## src/rtl/pcie_dma_writer.sv

```systemverilog
// PCIe DMA writer: N 128-byte MWr TLPs from a QW source, plus a completion token TLP when PCIE_DMA_COMPLETION_TOKEN_EN.
// Latency: first HDR0 one cycle after the DMACTRL write; payload passes through combinationally in DATA.
// Backpressure: txReady_in feeds srcReady_out in DATA; header/token beats hold stable until accepted.
module pcie_dma_writer #(
    parameter logic [63:0] TOKEN      = 64'hCAFEF00DC0DEFACE,
    parameter int unsigned QW_PER_TLP = 16
) (
    input  logic        clk_in,
    input  logic        reset_in,
    input  logic        regWrValid_in,
    input  logic [4:0]  regWrAddr_in,
    input  logic [31:0] regWrData_in,
    input  logic [15:0] cfgBusDev_in,
    input  logic [63:0] srcData_in,
    input  logic        srcValid_in,
    output logic        srcReady_out,
    output logic [63:0] txData_out,
    output logic        txValid_out,
    output logic        txSOP_out,
    output logic        txEOP_out,
    input  logic        txReady_in,
    output logic        busy_out,
    output logic        done_out
);
    localparam int unsigned     QW_W        = (QW_PER_TLP > 1) ? $clog2(QW_PER_TLP) : 1;
    localparam logic [QW_W-1:0] QW_LAST     = QW_W'(QW_PER_TLP - 1);
    localparam logic [9:0]      DATA_LEN_DW = 10'(2 * QW_PER_TLP);
    localparam logic [31:0]     TLP_BYTES   = 32'(8 * QW_PER_TLP);
    localparam logic [31:0]     DATA_OFS    = 32'h0000_0040;

    typedef enum logic [2:0] {
        IDLE,
        HDR0,
        HDR1,
`ifdef PCIE_DMA_COMPLETION_TOKEN_EN
        DATA,
        TOK0,
        TOK1,
        TOKD
`else
        DATA
`endif
    } state_t;

`ifndef PCIE_DMA_COMPLETION_TOKEN_EN
    // The token payload has no consumer when the completion TLP is compiled out.
    localparam logic [63:0] TOKEN_UNUSED = TOKEN;
`endif

    state_t          state_q, state_d;
    logic [31:0]     base_q, base_d;
    logic [31:0]     addr_q, addr_d;
    logic [15:0]     n_q, n_d;
    logic [15:0]     tlp_q, tlp_d;
    logic [QW_W-1:0] qw_q, qw_d;
    logic            done_q, done_d;

    logic idle;
    logic wr_base;
    logic wr_ctrl;

    // 3DW MWr header beat: {DW1, DW0}, DW0 = R|fmt 2'b10|type 0|TC 0|attrs 0|length.
    function automatic logic [63:0] hdr0_beat(input logic [9:0] len_dw, input logic [15:0] rid);
        return {rid, 8'h00, 4'hF, 4'hF,
                1'b0, 2'b10, 5'b00000, 1'b0, 3'b000, 4'b0000,
                1'b0, 1'b0, 2'b00, 2'b00, len_dw};
    endfunction

    // The done cycle still counts as busy, so register writes then are dropped.
    assign idle    = (state_q == IDLE) && !done_q;
    assign wr_base = regWrValid_in && (regWrAddr_in == 5'd0) && idle;
    assign wr_ctrl = regWrValid_in && (regWrAddr_in == 5'd1) && idle && (regWrData_in[15:0] != 16'd0);

    always_ff @(posedge clk_in or posedge reset_in) begin
        if (reset_in) begin
            state_q <= IDLE;
            base_q  <= '0;
            addr_q  <= '0;
            n_q     <= '0;
            tlp_q   <= '0;
            qw_q    <= '0;
            done_q  <= 1'b0;
        end else begin
            state_q <= state_d;
            base_q  <= base_d;
            addr_q  <= addr_d;
            n_q     <= n_d;
            tlp_q   <= tlp_d;
            qw_q    <= qw_d;
            done_q  <= done_d;
        end
    end

    always_comb begin
        state_d      = state_q;
        base_d       = base_q;
        addr_d       = addr_q;
        n_d          = n_q;
        tlp_d        = tlp_q;
        qw_d         = qw_q;
        done_d       = 1'b0;
        txData_out   = '0;
        txValid_out  = 1'b0;
        txSOP_out    = 1'b0;
        txEOP_out    = 1'b0;
        srcReady_out = 1'b0;

        case (state_q)
            IDLE: begin
                if (wr_base) begin
                    base_d = {regWrData_in[31:3], 3'b000};
                end
                if (wr_ctrl) begin
                    n_d     = regWrData_in[15:0];
                    tlp_d   = '0;
                    qw_d    = '0;
                    addr_d  = base_q + DATA_OFS;
                    state_d = HDR0;
                end
            end
            HDR0: begin
                txData_out  = hdr0_beat(DATA_LEN_DW, cfgBusDev_in);
                txValid_out = 1'b1;
                txSOP_out   = 1'b1;
                if (txReady_in) begin
                    state_d = HDR1;
                end
            end
            HDR1: begin
                txData_out  = {32'h0, addr_q};
                txValid_out = 1'b1;
                if (txReady_in) begin
                    state_d = DATA;
                end
            end
            DATA: begin
                txData_out   = srcData_in;
                txValid_out  = srcValid_in;
                srcReady_out = txReady_in;
                txEOP_out    = (qw_q == QW_LAST);
                if (srcValid_in && txReady_in) begin
                    if (qw_q == QW_LAST) begin
                        qw_d   = '0;
                        addr_d = addr_q + TLP_BYTES;
                        tlp_d  = tlp_q + 16'd1;
                        if (tlp_q == n_q - 16'd1) begin
`ifdef PCIE_DMA_COMPLETION_TOKEN_EN
                            state_d = TOK0;
`else
                            state_d = IDLE;
                            done_d  = 1'b1;
`endif
                        end else begin
                            state_d = HDR0;
                        end
                    end else begin
                        qw_d = qw_q + 1'b1;
                    end
                end
            end
`ifdef PCIE_DMA_COMPLETION_TOKEN_EN
            TOK0: begin
                txData_out  = hdr0_beat(10'd2, cfgBusDev_in);
                txValid_out = 1'b1;
                txSOP_out   = 1'b1;
                if (txReady_in) begin
                    state_d = TOK1;
                end
            end
            TOK1: begin
                txData_out  = {32'h0, base_q};
                txValid_out = 1'b1;
                if (txReady_in) begin
                    state_d = TOKD;
                end
            end
            TOKD: begin
                txData_out  = TOKEN;
                txValid_out = 1'b1;
                txEOP_out   = 1'b1;
                if (txReady_in) begin
                    state_d = IDLE;
                    done_d  = 1'b1;
                end
            end
`endif
            default: begin
                state_d = IDLE;
            end
        endcase
    end

    assign busy_out = (state_q != IDLE) || done_q;
    assign done_out = done_q;

endmodule
```

## config.mk

```make
export PLATFORM = asap7
export DESIGN_NAME = pcie_dma_writer
export DESIGN_NICKNAME = d
export VERILOG_FILES = /design/src/rtl/pcie_dma_writer.sv
export SDC_FILE = /design/constraint.sdc
export NUM_CORES = 1
export LEC_CHECK = 0
export BUFFER_PORTS_ARGS = -buffer_cell BUFx2_ASAP7_75t_R
export CAP_MARGIN = 5
export CORE_MARGIN = 2.5
export CORE_UTILIZATION = 25
export CORNER = TC
export DETAILED_ROUTE_END_ITERATION = 12
export PLACE_DENSITY = 0.57
export RECOVER_POWER = 50
export SLEW_MARGIN = 10
export SYNTH_ARGS = -nofsm -noshare
export SYNTH_HDL_FRONTEND = slang
export SYNTH_SLANG_ARGS = --single-unit
```

## constraint.sdc

```tcl
# times in ps, capacitances in fF
create_clock -name clk_in -period 350 [get_ports clk_in]
set_clock_uncertainty 20 [all_clocks]
set_input_delay 52.5 -clock clk_in [delete_from_list [all_inputs] [get_ports clk_in]]
set_output_delay 52.5 -clock clk_in [all_outputs]
set_load 3 [all_outputs]
```

==> impl_metrics.tcl, run 1 <==
set metrics [dict create \
    whs_ps 3.93 \
    drv_slew 0 \
    crit_path_end_kind "register" \
    drive_above_1_share_pct 57.6 \
    cp-endpoint "addr_q[31]$_DFFE_PP0P_" \
    status "complete, but fails checks" \
    synth_area_leaders "DFFASRHQNx1 37%, AND2x2 9.1%, OA21x2 8.4%" \
    fp.dieH_microns 24.9 \
    r2r-start "addr_q[10]$_DFFE_PP0P_" \
    ys.flop_type "DFFASRHQNx1" \
    die-area_sq_um 618 \
    globalplace.congestion 0.526 \
    pin_count 192 \
    fmax_mhz 2670 \
    fin_crit_sh_pct 107 \
    cts-htree-levels 3 \
    combPwrFrac_pct 60.1 \
    yosysSeqAreaShare_pct 37.3 \
    drc 0 \
    grt_use_total_pct 6.16 \
    vdd_drop_max_mv 2.58 \
    port_buffers 191 \
    place_area_sq_um 129 \
    area_growth_pct 56.5 \
    p_int_uw 1020 \
    worstPathRequired_ps 382 \
    layout_min_cycle_time_ps 375 \
    min_path_type "input pin to register" \
    clockBufferDepth 2 \
    min-delay-start "regWrData_in[10]" \
    power_frac_clock_pct 12.4 \
    worstMarginPinSlew_ps 246 \
    finish.instance_area_sq_um 154 \
    cts_inserted_buffers 9 \
    seqPwrFrac_pct 27.5 \
    async_flop_share_pct 100 \
    fillCellCount 1854 \
    wl_per_cell_microns 2.36 \
    relSlewSlack_pct 23.0 \
    cp-start-kind "register" \
    cap_viol_max_count 0 \
    cts_tree "built" \
    synth-seq-cells 97 \
    final_hold_viol_count 0 \
    r2r_cells 7 \
    ff2ff_setup_slack_ps -25 \
    dp_hpwl_microns 2420 \
    drt_iter0_markers 187 \
    routed-via-count 8941 \
    dieWidth_microns 24.9 \
    syn_avg_cell_area_sq_um 0.132 \
    start_util_pct 25.6 \
    crit_type "register to register" \
    numClockSinks 97 \
    violations "setup timing" \
    core_sq_um 385 \
    grt-ovfl-total 0 \
    p_leak_uw 0.167 \
    setup_slack_ps -24.9 \
    cts.clk_slew.worst_paths_ps 33 \
    yosys_warnings 1 \
    drt-pass1-iter-count 4 \
    viasPerCell 6.44 \
    cp.arrival_ps 407 \
    crit_fanout 4 \
    rsz0062_at_grt "true" \
    regToRegEndpoint "addr_q[31]$_DFFE_PP0P_" \
    clk_latency_ps 70 \
    netlist.area_leader.share_pct 37.3 \
    syn_inst 745 \
    setup_viol 74 \
    syn_area_sq_um 98.6 \
    grt_start_max_net_pins 52 \
    swShare_pct 36.9 \
    cp-startpoint "addr_q[10]$_DFFE_PP0P_" \
    rows 72 \
    clk_root_buffer_cell "BUFx4" \
    yosys.area.top_type "DFFASRHQNx1" \
    grt_pass1_wl_microns 4800 \
    grt_pass1_vias 8171 \
    nets 1362 \
    antennaDiodeCount 0 \
    p_per_area_mw_per_mm2 10500 \
    netlist-cell-type-count 32 \
    drt-total-wl_microns 3280 \
    p_switching_uw 599 \
    ant_nets 0 \
]
==> metrics by stage <==
step / setup WS, ps / TNS [ps] / utilization (%) / cells / power, uW
CTS: -22.8 / -610 / 39.1 / 1369 / 1600
global placement: -25.3 / -431 / 33.5 / 1252 / 1200
finish: -24.9 / -751 / 40.1 / 1389 / 1620
global route: -30.7 / -1589 / 40.1 / 1389 / 1680
detailed placement: -29.0 / -442 / 33.5 / 1252 / 1200
floorplan: -47.5 / -279 / - / 841 / 983
==> power by group through the flow <==
stage | clock network (uW) | registers, uW | logic [uW]
6_report | 202 | 446 | 976
5_1_grt | 216 | 450 | 1020
4_1_cts | 206 | 445 | 945
3_5_place_dp | 0 | 454 | 747
3_3_place_gp | 0 | 454 | 744
2_1_floorplan | 0 | 472 | 511
==> sequential cells by signal (all words and copies together), names as in the netlist <==
name / count
state_q: 2
base_q: 29
n_q: 16
done_out: 1
addr_q: 29
tlp_q: 16
qw_q: 4
==> synthesized netlist by cell type (all sizes together) (13+ instances only) <==
cell / count
NOR2: 29
AO21: 70
OR4: 21
XNOR2: 23
AND2: 103
OAI21: 27
AOI21: 14
OA21: 81
DFFASRHQN: 97
AND3: 17
OR5: 13
OR3: 38
OR2: 15
INV: 37
BUF: 44
NAND2: 63
XOR2: 17
==> layout make-up <==
type | count | area (sq um) | area share, %
tie | 97 | 4.24 | 2.75
clock buffer | 10 | 1.12 | 0.728
tap | 144 | 4.20 | 2.72
multi-input combinational | 566 | 60.5 | 39.2
sequential | 97 | 36.8 | 23.8
clock inverter | 6 | 1.34 | 0.869
timing repair buffer | 432 | 44.3 | 28.7
inverter | 37 | 1.84 | 1.19
==> metal layers <==
| metal | GRT usage (%) | part of all wire [%] | wire length, microns |
|---|---|---|---|
| M2 | 14.7 | 40 | 1300 |
| M3 | 11.3 | 44 | 1460 |
| M4 | 2.40 | 12 | 408 |
| M5 | 1.64 | 3.4 | 110 |
| M6 | 0 | 0 | 0 |
| M7 | 0 | 0 | 0 |
==> placed cells by master, fill, tap and decap left out, drive strengths merged, types with 27 or more instances in the layout <==
cell         n
BUF        442
AND2       103
DFFASRHQN   97
TIEHI       97
OA21        81
AO21        70
NAND2       63
INV         40
OR3         38
NOR2        29
OAI21       27
==> cell families (layout without fill, tap and decap cells) <==
| kind of cell | after synthesis | in the layout | synth area share, % |
|---|---|---|---|
| compound gates | 217 | 217 | 22.8 |
| xor+xnor | 40 | 40 | 6.51 |
| buf+inv | 81 | 485 | 5.01 |
| flops | 97 | 97 | 37.3 |
| other cells | 1 | 97 | 0.0444 |
| simple gates | 309 | 309 | 28.4 |
==> how the worst min path moves through the flow <==
stage	end	slack (ps)	depth (start not counted)
4_1_cts	base_q[9]$_DFFE_PP0P_	0.3	3
5_1_grt	base_q[3]$_DFFE_PP0P_	0.2	3
3_3_place_gp	qw_q[3]$_DFFE_PP0P_	38	1
2_1_floorplan	qw_q[3]$_DFFE_PP0P_	35	1
6_report	n_q[10]$_DFFE_PP0P_	4	3
3_5_place_dp	qw_q[3]$_DFFE_PP0P_	37	1
==> worst max-delay path: stages, from the launching register on <==
cell and delay [ps]:
DFFASRHQNx1 70, OR4x1 44, OR4x1 49, OR4x1 47
OR4x1 51, OR5x1 46, OAI21x1 10, AO21x2 18
==> what timing repair did <==
item                                   CTS  global route
setup endpoints to repair               91            99
pin swaps                               63            24
gates cloned                            16             3
setup buffers                           32            17
resized for setup                      251            44
hold buffers                            53             4
endpoints found under the hold margin   60             6
Power figures use the tool's default switching activity.
==> run 2, diff against run 1 <==
--- a/config.mk
+++ b/config.mk
@@ -8,12 +8,11 @@
 export BUFFER_PORTS_ARGS = -buffer_cell BUFx2_ASAP7_75t_R
 export CAP_MARGIN = 5
 export CORE_MARGIN = 2.5
-export CORE_UTILIZATION = 25
+export CORE_UTILIZATION = 47
 export CORNER = TC
 export DETAILED_ROUTE_END_ITERATION = 12
-export PLACE_DENSITY = 0.57
+export PLACE_DENSITY = 0.83
 export RECOVER_POWER = 50
-export SLEW_MARGIN = 10
 export SYNTH_ARGS = -nofsm -noshare
 export SYNTH_HDL_FRONTEND = slang
 export SYNTH_SLANG_ARGS = --single-unit
==> constraint.sdc (replaced) <==
# times in ps, capacitances in fF
create_clock -name clk_in -period 404 [get_ports clk_in]
set_clock_uncertainty 20 [all_clocks]
set_input_delay 60.6 -clock clk_in [delete_from_list [all_inputs] [get_ports clk_in]]
set_output_delay 60.6 -clock clk_in [all_outputs]
set_load 3 [all_outputs]
==> run 2 against run 1 <==
Net effect:
- clock power fell by 21%
- the run now ends clean
- critical path type unchanged
- cell area shrank 18%
- clock-buffer cell count grew 1
- register-to-register slack gained 34 ps
- global-route usage rose by 1.9 points
- critical endpoint is now tlp_q[14]$_DFFE_PP0P_
- utilization up 22 points
- worst setup slack improved by 34 ps
- highest routed layer unchanged
- total power shrank 29%
- sequential cell count stayed put
- sequential power down 9.6%
- fmax down 5.1%
- sequential share of layout area increased by 5.4 points
==> impl_metrics.tcl, run 2 (synthesis gave the netlist of run 1 again) <==
set metrics [dict create \
    status "complete, no violations" \
    final_common_cell "BUFx2" \
    antennaDiodeCount 0 \
    nets 1208 \
    use_m4_pct 3.50 \
    grt_pass1_wl_microns 4000 \
    fin_util_pct 62.1 \
    worstPathRequired_ps 433 \
    wl_m3_microns 1090 \
    critPathSlowestCell "DFFASRHQNx1" \
    pin_count 192 \
    p_per_area_mw_per_mm2 9140 \
    cts-htree-levels 3 \
    dp_hpwl_microns 2150 \
    fmax_mhz 2530 \
    drv_slew 0 \
    grt_use_total_pct 8.07 \
    wl_per_cell_microns 2.22 \
    grt_start_max_net_pins 68 \
    grt-ovfl-total 0 \
    layout_min_cycle_time_ps 395 \
    wl_m4_microns 383 \
    cts_inserted_buffers 9 \
    globalplace.congestion 0.558 \
    crit_path_end_kind "register" \
    crit_type "register to register" \
    min-delay-start "regWrData_in[23]" \
    port_buffers 191 \
    cp.arrival_ps 424 \
    drt-m2-wl_microns 1070 \
    largestRegisters "addr_q (29), base_q (29)" \
    drt_iter0_markers 261 \
    max_stage_delay_ps 66 \
    crit_family "simple AND/OR/NAND/NOR gates" \
    final_hold_viol_count 0 \
    worstPathCellList "AND3x2 > AND5x1 > OA211x2 > OAI21x1 > BUFx6f > OR5x1 > XOR2x2 > AND2x2" \
    routed-via-count 8199 \
    drive_above_1_share_pct 49.8 \
    vdd_drop_max_mv 2.92 \
    clk_root_buffer_cell "BUFx4" \
    core_sq_um 202 \
    relSlewSlack_pct 4.75 \
    min_path_type "input pin to register" \
    multiInputGateArea_sq_um 56.9 \
    grt_busiest_layer "M2" \
    hold_path_end "base_q[23]$_DFFE_PP0P_" \
    start_util_pct 48.7 \
    layout_common_cells "227 x BUFx2, 103 x AND2x2, 97 x DFFASRHQNx1, 97 x TIEHIx1, 81 x OA21x2" \
    ff2ff_setup_slack_ps 9 \
    numClockSinks 97 \
    cts.clk_slew.worst_paths_ps 29 \
    clockBufferDepth 2 \
    rsz0062_at_grt "false" \
    regArea_sq_um 36.8 \
    regToRegEndpoint "tlp_q[14]$_DFFE_PP0P_" \
    r2r-start "state_q[0]$_DFFE_PP0P_" \
    drt-total-wl_microns 2650 \
    cp-start-kind "register" \
    setup_viol 0 \
    drc 0 \
    grt_pass1_vias 7207 \
    fin_crit_sh_pct 97.8 \
    hold_path_depth 3 \
    dieWidth_microns 19.5 \
    area_growth_pct 27.6 \
    viasPerCell 6.87 \
    die-area_sq_um 380 \
    r2r_cells 8 \
    drt-pass1-iter-count 4 \
    clk_latency_ps 66 \
    cp_num_buf_inv 1 \
    grtUsagem3_pct 13.9 \
    rows 52 \
    cp.depth 8 \
    crit_fanout 14 \
    ant_nets 0 \
    cap_viol_max_count 0 \
    grt_util_m2_pct 20.2 \
    worstMarginPinSlew_ps 305 \
    fp.dieH_microns 19.5 \
    cts_tree "built" \
    fillCellCount 1075 \
    tns_ps 0 \
    p_leak_uw 0.110 \
]
[run 2: cell types whose count changed in the layout (fill, tap and decap cells not counted), sizes merged]
cell     delta
BUF       -153
CKINVDC     -3
INV         +1
[run 2: per-stage QoR]
stage | cells | total power (uW) | setup slack, ps | hold WS [ps] | area [sq um]
global route | 1194 | 1190 | 0.480 | 5.87 | 126
finish | 1194 | 1150 | 8.74 | 9.82 | 126
detailed placement | 1143 | 989 | 12.6 | 39.0 | 121
CTS | 1191 | 1150 | 1.87 | 8.01 | 125
floorplan | 841 | 849 | 6.24 | 35.5 | 103
global placement | 1143 | 982 | 15.4 | 37.5 | 121
[run 2: per-layer routing]
layer,vias up,share of wire (%)
M7,-,0
M2,4375,41
M3,613,41
M6,0,0
M1,3150,-
M4,61,14
M5,0,3.5
[run 2: cell type report]
type	instances	area share [%]
Sequential cell	97	29.2
Multi-Input combinational cell	566	45.2
Tap cell	104	2.41
Inverter	37	1.30
Tie cell	97	3.37
Timing Repair Buffer	278	17.1
Clock inverter	4	0.243
Clock buffer	11	1.05
[run 2: how the worst max path moves through the flow]
stage | start | end | slack (ps)
2_1_floorplan | addr_q[7]$_DFFE_PP0P_ | addr_q[31]$_DFFE_PP0P_ | 6
3_3_place_gp | regWrData_in[5] | tlp_q[7]$_DFFE_PP0P_ | 15
3_5_place_dp | done_out$_DFF_PP0_ | tlp_q[7]$_DFFE_PP0P_ | 13
4_1_cts | state_q[0]$_DFFE_PP0P_ | txData_out[8] | 2
5_1_grt | state_q[0]$_DFFE_PP0P_ | tlp_q[14]$_DFFE_PP0P_ | 0.5
6_report | state_q[0]$_DFFE_PP0P_ | tlp_q[14]$_DFFE_PP0P_ | 9
[run 2: where the power goes]
group          internal, uW  leakage, uW  switching [uW]
Clock                  65.2      0.00202            94.3
Sequential              335       0.0185            68.0
Combinational           310       0.0895             277
[run 2: timing repair]
item | in CTS | in global routing
setup endpoints to repair | 6 | 16
hold buffers | 33 | 0
endpoints found under the hold margin | 75 | 0
resized for setup | 7 | 7
setup buffers | 0 | 3
pin swaps | 0 | 1
[run 2: worst min-delay path: cells and delay by family]
kind | cells | cell delay, ps
compound gates | 1 | 22
buf+inv | 2 | 32
